### config.mk
export PLATFORM = asap7
export DESIGN_NAME = exe_hazard_ctrl
export DESIGN_NICKNAME = d
export VERILOG_FILES = /design/src/rtl/exe_hazard_ctrl.sv
export SDC_FILE = /design/constraint.sdc
export NUM_CORES = 1
export LEC_CHECK = 0
export ABC_AREA = 1
export BUFFER_PORTS_ARGS = -buffer_cell BUFx2_ASAP7_75t_R
export CORE_ASPECT_RATIO = 1.2
export CORE_UTILIZATION = 58
export CORNER = WC
export CTS_BUF_LIST = BUFx16f_ASAP7_75t_R
export CTS_CLUSTER_SIZE = 16
export DETAILED_ROUTE_END_ITERATION = 10
export PLACE_DENSITY = 0.89
export SYNTH_ARGS = -nofsm -noshare
export SYNTH_HDL_FRONTEND = slang
export SYNTH_SLANG_ARGS = --single-unit
### constraint.sdc
# times in ps, capacitances in fF
create_clock -name clk -period 460 [get_ports clk]
set_input_delay 115 -clock clk [delete_from_list [all_inputs] [get_ports clk]]
set_output_delay 115 -clock clk [all_outputs]
set_load 0.5 [all_outputs]
### src/rtl/exe_hazard_ctrl.sv
// Purpose : EXE-stage hazard control. Shadows the EXE/MEM destinations, compares them with
//           the ID sources, and produces forward selects, the load-use/no-forward stall and the branch flush.
// Latency : hazard_stall/flush are combinational. Forward selects are registered and load as the ID instruction enters EXE.
// Backpressure : freeze holds every register. hazard_stall inserts a bubble into EXE and holds ID.
//
// Ports:
//   clk, rst (sync, active-low)
//   fwd_en         - 1: forwarding mode, 0: stall-only mode
//   freeze         - global pipeline hold; slots, selects and counter keep their value
//   id_*           - decoded fields of the instruction currently in ID
//   exe_branch_taken - taken branch in EXE; kills IF/ID and the ID instruction
//   val_rn_sel/val_rm_sel - 00 regfile, 01 EXE/MEM result, 10 WB value
//   hazard_stall, flush, stall_count (saturating)
module exe_hazard_ctrl #(
  parameter int REG_W = 4,
  parameter int CNT_W = 16
) (
  input  logic             clk,
  input  logic             rst,
  input  logic             fwd_en,
  input  logic             freeze,
  input  logic             id_valid,
  input  logic [REG_W-1:0] id_src1,
  input  logic [REG_W-1:0] id_src2,
  input  logic             id_use_src1,
  input  logic             id_use_src2,
  input  logic             id_wb_en,
  input  logic [REG_W-1:0] id_dest,
  input  logic             id_mem_read,
  input  logic             exe_branch_taken,
  output logic [1:0]       val_rn_sel,
  output logic [1:0]       val_rm_sel,
  output logic             hazard_stall,
  output logic             flush,
  output logic [CNT_W-1:0] stall_count
);

  typedef struct packed {
    logic             v;
    logic             wb;
    logic [REG_W-1:0] dest;
    logic             mrd;
  } exe_slot_t;

  typedef struct packed {
    logic             v;
    logic             wb;
    logic [REG_W-1:0] dest;
  } mem_slot_t;

  localparam logic [1:0] SEL_RF  = 2'b00;
  localparam logic [1:0] SEL_EXE = 2'b01;
  localparam logic [1:0] SEL_MEM = 2'b10;

  exe_slot_t exe_slot;
  mem_slot_t mem_slot;

  logic       s1_exe, s2_exe, s1_mem, s2_mem;
  logic       exe_hit, mem_hit, stall_raw, id_adv;
  logic [1:0] rn_nxt, rm_nxt;

  // Source/slot comparisons.
  always_comb begin
    s1_exe = id_use_src1 && exe_slot.v && exe_slot.wb && (id_src1 == exe_slot.dest);
    s2_exe = id_use_src2 && exe_slot.v && exe_slot.wb && (id_src2 == exe_slot.dest);
    s1_mem = id_use_src1 && mem_slot.v && mem_slot.wb && (id_src1 == mem_slot.dest);
    s2_mem = id_use_src2 && mem_slot.v && mem_slot.wb && (id_src2 == mem_slot.dest);
    exe_hit = s1_exe || s2_exe;
    mem_hit = s1_mem || s2_mem;
  end

  // With forwarding only a load in EXE cannot be bypassed. Without it, any producer
  // still in EXE or MEM blocks; WB is covered by write-before-read in the register file.
  assign stall_raw    = fwd_en ? (exe_hit && exe_slot.mrd) : (exe_hit || mem_hit);
  // Both outputs are held low while reset is asserted. A taken branch kills the ID
  // instruction, so its hazard is irrelevant.
  assign flush        = rst && exe_branch_taken;
  assign hazard_stall = rst && id_valid && stall_raw && !exe_branch_taken;
  assign id_adv       = id_valid && !hazard_stall && !flush;

  // Forward selects for the instruction about to enter EXE. The EXE slot is the younger
  // producer, so it wins over MEM.
  always_comb begin
    rn_nxt = SEL_RF;
    rm_nxt = SEL_RF;
    if (id_adv && fwd_en) begin
      if (s1_exe)      rn_nxt = SEL_EXE;
      else if (s1_mem) rn_nxt = SEL_MEM;
      if (s2_exe)      rm_nxt = SEL_EXE;
      else if (s2_mem) rm_nxt = SEL_MEM;
    end
  end

  always_ff @(posedge clk) begin
    if (!rst) begin
      exe_slot    <= '0;
      mem_slot    <= '0;
      val_rn_sel  <= SEL_RF;
      val_rm_sel  <= SEL_RF;
      stall_count <= '0;
    end else if (!freeze) begin
      mem_slot.v    <= exe_slot.v;
      mem_slot.wb   <= exe_slot.wb;
      mem_slot.dest <= exe_slot.dest;
      if (id_adv) begin
        exe_slot.v    <= 1'b1;
        exe_slot.wb   <= id_wb_en;
        exe_slot.dest <= id_dest;
        exe_slot.mrd  <= id_mem_read;
      end else begin
        exe_slot <= '0;
      end
      val_rn_sel <= rn_nxt;
      val_rm_sel <= rm_nxt;
      if (hazard_stall && (stall_count != {CNT_W{1'b1}}))
        stall_count <= stall_count + {{(CNT_W-1){1'b0}}, 1'b1};
    end
  end

endmodule

# Yosys cells after proc, flatten, opt, wreduce, memory -nomap -nowiden
# Cells that the tools add are included.
# W data, S select, Z words.
# classes
n_bitwise	1
n_addsub	1
reduce_logical	28
n_mux	8
n_eq_ne	5
# op_table
op	count
$logic_and A1 B1 Y1	21
$add A16 B1 Y16 const B	1
$eq A4 B4 Y1	4
$ne A16 B16 Y1 const B	1
$mux W2	6
$mux W7	1
$logic_not A1 Y1	3
$logic_or A1 B1 Y1	3
$reduce_and A2 Y1	1
$mux W1	1
$not A1 Y1	1
# word_totals
reg_bits	33
wordCells	53
in_bits	22

# Depth between registers and ports, before layout
# Gate-level depths: netlist of the first run.
# depth
ltp_word	13
mapped_depth	11
mapped_depth_nobuf	11

# Worst setup path before layout of the first run
# No wires, ideal clock.
# synth_timing
kind	reg-to-reg
from	reg stall_count[0]
to	reg stall_count[3]
n_path_buf	1
slack_ps	28.9
stages_incl_launch_ff	8
arrival_ps	401.2
setup_time_ps	29.9
required_ps	430.1
cell_sequence	DFFHQNx1 NOR2x1 NAND3x1 NOR3x2 NAND3x2 BUFx4f NAND3x1 AOI21x1
# synth_via
elab_chain_len	3
word_cells_on_any_way	4
cone_classes	1 x add/sub; 1 x eq/ne; 2 x reduce/logical
# synth_rtl
element	line_no	rtl
start, declared	35	output logic [CNT_W-1:0] stall_count
start signal, assigned	116	stall_count <= stall_count + {{(CNT_W-1){1'b0}}, 1'b1};
branches (longest 3 deep; another with $add A16 B1 Y16)	-	
# Parallel ways; which one is timed is not known.
# A chain may end at the register's enable or synchronous reset.

# Worst setup path in the final report of the first run
# layout_timing
from	reg mem_slot[1] (netlist name)
to	out hazard_stall
# layout_via
elab_chain_len	7
word_cells_on_any_way	9
cone_classes	2 x eq/ne; 1 x mux; 6 x reduce/logical
# layout_rtl
element	line_no	rtl
start, declared	56	mem_slot_t mem_slot;
$eq A4 B4 Y1 (on tied branches)	66, 67	
$logic_and A1 B1 Y1 (on tied branches)	66, 67	
$logic_or A1 B1 Y1 *	69	mem_hit = s1_mem || s2_mem;
$logic_or A1 B1 Y1 *	74	assign stall_raw = fwd_en ? (exe_hit && exe_slot.mrd) : (exe_hit || mem_hit);
$mux W1 *	74	
$logic_and A1 B1 Y1 * (2 in series)	78	assign hazard_stall = rst && id_valid && stall_raw && !exe_branch_taken;
end, declared	33	output logic hazard_stall,
# Mark *: on every way between the ends. The rest lies on a longest branch, timed or not.

==> summary.md, run 1 <==
The library cell used most frequently in the layout, excluding fill and tap cells, is BUFx2_ASAP7_75t_R. For the area taken by flip-flops and latches, the log shows 9.623 sq um. TritonCTS built the clock tree.

In this run the static leakage power is 570.1 nW. The first global-routing pass estimated 1.110 mm of wire. Synthesized area per cell: 0.1352 sq um. For the pin with the worst max-slew slack, the measured transition is 180.6 ps. The run gives 292 as the net count after synthesis. After layout, the worst path uses 102.5% of the clock period. The fmax is 2.120 GHz, and the ratio of cells with drive above 1 in the final layout is 42.60%. The post-synthesis cell type count was 30.

Routability-driven placement finished with a final weighted congestion of 0.5473. For the die area, the log shows 98.80 sq um. In this run the worst path has a maximum fanout of 4. In the routed design, unresolved DRC markers number 0. The peak supply drop was 2.385 mV; the total number of vias was 2430. The hold violation count in the final report was 0; the netlist area before placement was 36.51 sq um.

The wire length per cell was 1.673 microns; the overall track demand over capacity in global routing was 8.855%. For this run, the detailed router's first-pass iteration total came to 4. The clock arrives with 2.772 ps of skew.

In the layout the commonest cells are BUFx2_ASAP7_75t_R (61), AOI21x1_ASAP7_75t_R (36), DFFHQNx1_ASAP7_75t_R (33), NAND3x1_ASAP7_75t_R (29), XOR2x2_ASAP7_75t_R (23). Detailed placement finished with a half-perimeter wire length of 503.2 microns. The number of global-route vias before repair is 2515. The die is 9.242 microns wide. The worst setup path is captured at an output pin. The final number of setup-violating endpoints came out at 1. Dividing total power by cell area gives a power density of 4098 nW/um^2.

TritonCTS created 5 clock buffers. 0 antenna diodes ended up in the layout. The residual antenna-violating net count after detailed routing is 0. The final layout contains 359 nets. Sequential cells were found to cover 26.36% of the synthesized design area.

Counting tap cells, the placed design contains a total of 383 instances. In this run, synthesis produced a sequential element count of 33. Using the TritonRoute via totals, the vias-per-cell ratio works out to 6.075. The area after detailed placement is 42.12 sq um, and the initial core utilization is 60.73%. At the later pin of the worst-skew pair, clock insertion delay measures 55 ps. The tightest min-delay check is of the flop to flop type. In this run the core area contains 31 standard-cell rows.

The number of fillers in the final layout came out at 290. Port buffering added 43 buffers. The warning count from the yosys run is 1. Launching element type of the critical path: a flop. The finished cells cover 44.85 sq um.

Once layout is complete, the cells apart from fillers number 400. For the number of pins with negative max-slew slack in the final report, the log shows 0. The run finished, with violations left. From synthesis to final layout, the design area changed by 22.84%. The first routing iteration left 13 violations. The smallest clock period supported by the final layout is computed as 471.7 ps. STA puts the critical path data arrival time at 357 ps. The die is 10.69 microns tall. Cells fill 74.61% of the core in the end. Count of H-tree levels built during CTS: 2. For the sink count of the clock tree, the log shows 33. Global routing finished with a remaining overflow of 0. The top-level port count is 44. Setup repair after global routing could not meet its margin everywhere. The run gives 2 as the buffer depth of the longest clock path. Count of maximum capacitance violations: 0. The core region is 60.11 sq um. For the post-synthesis cell count, the log shows 270.

The checks that failed: setup timing. The run gives 82.37 ps as the tightest hold margin. The clock transition at the registers of the reported paths was 14 ps. Overall power consumption after layout is estimated at 0.1838 mW. At the worst endpoint, the required time is 345 ps. The footprint of the multi-input gates was 24.07 sq um; the worst slew margin relative to its limit was 43.56%.

The setup slack after layout is -11.68 ps, and the wire length after detailed routing is 669 microns. Clock tree synthesis selected as its root buffer the cell BUFx16f_ASAP7_75t_R. Entering global routing, the biggest net connects 32 pins.

Type of the worst setup path: flop to output pin.
## sequential cells by signal, summed over array words and instances (netlist names)
register / flops
val_rm_sel: 2
mem_slot: 6
exe_slot: 7
stall_count: 16
val_rn_sel: 2
## power by group
group	internal, mW	leakage, nW	switching (mW)
Sequential	0.0691	84.8	0.00144
Clock	0.0599	37.5	0.0294
Combinational	0.0110	448	0.0124
Total	0.140	570	0.0432
## cells in the mapped netlist (all sizes together)
cell	instances	area, sq um
XOR2	23	3.689
INV	32	1.633
OA21	1	0.1021
OR2	6	0.5249
XNOR2	8	1.327
NOR2	25	2.479
NOR3	3	0.6124
NAND2	24	2.158
OR3	1	0.08748
NAND3	31	5.234
AND2	4	0.3499
AOI21	36	4.199
AND3	4	0.3499
AND4	1	0.1021
DFFHQN	33	9.623
BUF	12	1.239
AO21	9	0.7873
AOI22	1	0.1458
OAI21	16	1.866
## metrics by stage
step	TNS [ps]	setup WS [ps]
finish	-11.68	-11.68
global route	-218.6	-22.55
CTS	-9.311	-9.311
detailed placement	-26.68	-3.349
global placement	0	2.222
floorplan	0	28.89
## path summary, 6_finish.rpt
check                           start                      endpoint  slack, ps  cells past startpoint
max          mem_slot[1]$_SDFFE_PN0N_                  hazard_stall        -12                      6
min          exe_slot[6]$_SDFFE_PN0N_      mem_slot[5]$_SDFFE_PN0N_         82                      1
max reg2reg  exe_slot[2]$_SDFFE_PN0N_  stall_count[12]$_SDFFE_PN0P_        0.5                     12
min reg2reg  exe_slot[6]$_SDFFE_PN0N_      mem_slot[5]$_SDFFE_PN0N_         82                      1
## critical path, cell delays in order, from the launching register on
cell and delay, ps:
DFFHQNx1_ASAP7_75t_R 100, XOR2x2_ASAP7_75t_R 56, NAND2x1_ASAP7_75t_R 23, NOR3x1_ASAP7_75t_R 30, OAI21x1_ASAP7_75t_R 34, AOI21x1_ASAP7_75t_R 27, BUFx3_ASAP7_75t_R 32
## kinds of logic (layout without fill, tap and decap cells)
group	Yosys count	count (layout)	synth area share [%]
compound gates	63	63	19.45
flops	33	33	26.36
xor+xnor	31	31	13.74
simple gates	99	99	32.59
buf+inv	44	112	7.867
## per-layer routing
layer	routed length (microns)	share of wire (%)	global-route usage, %
M7	0	0	0
M4	51	7.6	3.073
M3	373	56	20.69
M2	227	34	16.42
M6	0	0	0
M5	17	2.5	2.356
## cell type report
type / instances / share of cell area [%]
clock buffers: 5 / 3.576
flip-flops and latches: 33 / 21.46
clock inverters: 3 / 0.3901
inverters: 32 / 3.706
repair buffers: 72 / 13.17
multi-input cells: 193 / 53.67
well taps: 62 / 4.031
## what timing repair did
action	in CTS	in global routing
hold endpoints to repair	0	0
resized for setup	3	4
endpoints found under the setup margin	1	17
pin swaps	6	3
cloned	0	1
setup buffers	7	1
hold buffers	0	0
No activity file was read; power rests on OpenSTA's default activity.
==> inputs of run 2 (changes only) <==
==> constraint.sdc (replaced) <==
# times in ps, capacitances in fF
create_clock -name clk -period 460 [get_ports clk]
set_input_delay 138 -clock clk [delete_from_list [all_inputs] [get_ports clk]]
set_output_delay 138 -clock clk [all_outputs]
set_load 0.5 [all_outputs]
==> summary.md, run 2 (synthesis gave the netlist of run 1 again) <==
The run finished, with violations left. The checks that failed: setup timing. Die area: 98.80 sq um (unchanged). The endpoint arrival time on the critical path came out at 354 ps (-2 ps). The largest register by flop count is stall_count. The via density per instance is 6.049 (-0.42%), and the global-route wire length before repair is 1.099 mm (-0.99%).

In the final layout, the registers with the most flip-flops are stall_count: 16 flops, exe_slot: 7 flops, mem_slot: 6 flops. The count of maximum capacitance violations is 0 (unchanged). For the setup slack of the most critical reg-to-reg path, the log shows 3 ps (+2 ps).

The half-perimeter wire length after placement is 524 microns (+4.1%). The wire length after detailed routing is 662 microns (-1.0%). The tools report the total global routing overflow as 0 (unchanged).

In this design, the largest share of critical-path delay is due to flip-flops. The post-route core utilization is 75.72% (+1.1 points). The worst slew margin relative to its limit was 42.37% (-1.2 points). For the number of nets in the layout, the log shows 365 (+1.7%). The floorplan die height is 10.69 microns (unchanged), and the insertion delay of the later-clocked pin in the worst-skew pair is 56 ps (about the same). The tools report the hold buffer count at cts as 0 (unchanged).

STA classifies the critical path startpoint as a flop. TritonCTS built the clock tree. The highest cell delay on the worst timing path is 111 ps (+12 ps), and the floorplan die width is 9.242 microns (unchanged). The flip-flop count of the largest register, all copies and words added was 16 (unchanged). The static leakage power is 583.8 nW (+2.4%), and the residual DRC count is 0 (unchanged).

The setup slack after layout is -32.35 ps (-20.68 ps). The actual transition at the worst max-transition pin was 184.4 ps (+3.796 ps). The final number of setup-violating endpoints is 1 (unchanged), and the minimum clock period after layout is 492.4 ps (+20.68 ps).

The initial core utilization was 60.73% (unchanged); the wire length per cell was 1.631 microns (-2.5%). The type of the worst min-delay path is flop to flop. The fmax was 2.031 GHz (-4.2%).

The layout-stage area growth over the synthesis result came out at 24.68%. The ratio of cells with drive above 1 in the final layout was 43.60% (+1.0 points); the number of detailed-routing iterations run before antenna repair was 4 (unchanged). Among all stages on the critical path, the largest delay is contributed by DFFHQNx1_ASAP7_75t_R. Sink count of the clock tree: 33 (unchanged). The tree is rooted in a BUFx16f_ASAP7_75t_R. The total core area came out at 60.11 sq um (unchanged). The logs give 31 (unchanged) for the number of rows created at floorplan and 2 (unchanged) for the buffer depth of the longest clock path.

For the summed negative setup slack over all endpoints, the log shows -32.35 ps (-20.68 ps). The critical path goes through XNOR2x1, NOR2x2, NAND3x2, INVx3, NOR2x2, AOI21x1, BUFx3. The initial DRC count was 34 (+21); the final weighted congestion of routability-driven global placement was 0.5578 (+1.9%). For the worst setup skew after layout, the log shows 3.639 ps (+0.8665 ps).

The total number of vias is 2456 (+1.1%). The number of global-route vias before repair was 2478 (-1.5%); the power density over the cells was 4031 nW/um^2 (-1.6%). The total CTS buffers came out at 5 (unchanged).

The count of H-tree levels built during CTS came out at 2 (unchanged). Buffering stage count on the worst path with inverters included: 2 (+1). The most numerous cell type found on the critical path is NOR2x2_ASAP7_75t_R. The top-level port count came out at 44 (unchanged). The type of the worst setup path is flop to output pin. The element type at the critical path end is an output pin. The run gives 0 (unchanged) as the hold violation count in the final report.

The most common cell after layout, fill and taps aside was BUFx2_ASAP7_75t_R. The setup slack at placement is -32.83 ps (-29.48 ps). Overall track demand over capacity in global routing: 8.720% (-0.13 points). The tools report the residual antenna-violating net count after detailed routing as 0 (unchanged). The part of the cycle the worst path needs is 107.0% (+4.5 points).

The largest fanout on the critical path is 5 (+1), and the maximum number of pins on one net before global-route repair is 32 (unchanged). The port buffer count works out to 43 (unchanged). The clock transition at the registers of the reported paths came out at 14 ps (about the same). The tools report the number of pins with negative max-slew slack in the final report as 0 (unchanged).

The number of diodes added for antenna fixing was 0 (unchanged). In the layout the commonest cells are BUFx2_ASAP7_75t_R (63), AOI21x1_ASAP7_75t_R (36), DFFHQNx1_ASAP7_75t_R (33), NAND3x1_ASAP7_75t_R (28), XOR2x2_ASAP7_75t_R (23). The peak supply drop came out at 1.844 mV (-23%). For the data required time at the worst endpoint, the log shows 322 ps (-23 ps). Setup repair after global routing could not meet its margin everywhere.
[run 2: what timing repair did]
action | 4_1_cts | 5_1_grt
endpoints found under the setup margin | 1 | 17
resized for setup | 4 | 12
setup buffers | 6 | 2
pin swaps | 6 | 8
cloned | 0 | 0
[run 2: stage by stage]
step	hold slack [ps]	std cells	power, mW	instance area (sq um)
floorplan	79.71	270	0.08873	36.51
global placement	82.63	391	0.09513	42.72
detailed placement	84.82	391	0.09543	42.72
CTS	85.26	405	0.1840	44.99
global route	89.53	406	0.1871	45.52
finish	83.44	406	0.1835	45.52
[run 2: layer usage]
metal / track usage [%] / up-vias / wire, microns
M3: 19.85 / 121 / 365
M5: 2.880 / 0 / 21
M4: 2.704 / 21 / 54
M1: - / 1007 / -
M7: 0 / - / 0
M6: 0 / 0 / 0
M2: 16.60 / 1307 / 221
[run 2: worst reg2reg max path, stage by stage, from the launching register on]
cell and delay, ps:
DFFHQNx1_ASAP7_75t_R 111, XNOR2x1_ASAP7_75t_R 53, NOR2x2_ASAP7_75t_R 28, NAND3x2_ASAP7_75t_R 27, INVx3_ASAP7_75t_R 17, NOR2x2_ASAP7_75t_R 16, AOI21x1_ASAP7_75t_R 17, BUFx2_ASAP7_75t_R 32
BUFx2_ASAP7_75t_R 31, NAND2x2_ASAP7_75t_R 22, BUFx6f_ASAP7_75t_R 37, OAI21x1_ASAP7_75t_R 19, AOI21x1_ASAP7_75t_R 19
[run 2: area by class of cell]
type | count | area, sq um
multi-input combinational | 193 | 24.20
fill | 293 | 14.59
sequential | 33 | 9.623
timing repair buffer | 78 | 6.459
tap | 62 | 1.808
inverter | 32 | 1.648
clock buffer | 5 | 1.604
clock inverter | 3 | 0.1750
[run 2: power breakdown]
part | switching (mW) | leakage, nW | internal (mW)
Clock | 0.0290 | 37.5 | 0.0599
Combinational | 0.0123 | 462 | 0.0112
Sequential | 0.00149 | 84.8 | 0.0690
[run 2: final timing paths]
| check | endpoint | cells after the start | start |
|---|---|---|---|
| max reg2reg | stall_count[1]$_SDFFE_PN0P_ | 12 | exe_slot[2]$_SDFFE_PN0N_ |
| max | hazard_stall | 7 | exe_slot[2]$_SDFFE_PN0N_ |
| min reg2reg | mem_slot[4]$_SDFFE_PN0N_ | 1 | exe_slot[5]$_SDFFE_PN0N_ |
| min | mem_slot[4]$_SDFFE_PN0N_ | 1 | exe_slot[5]$_SDFFE_PN0N_ |
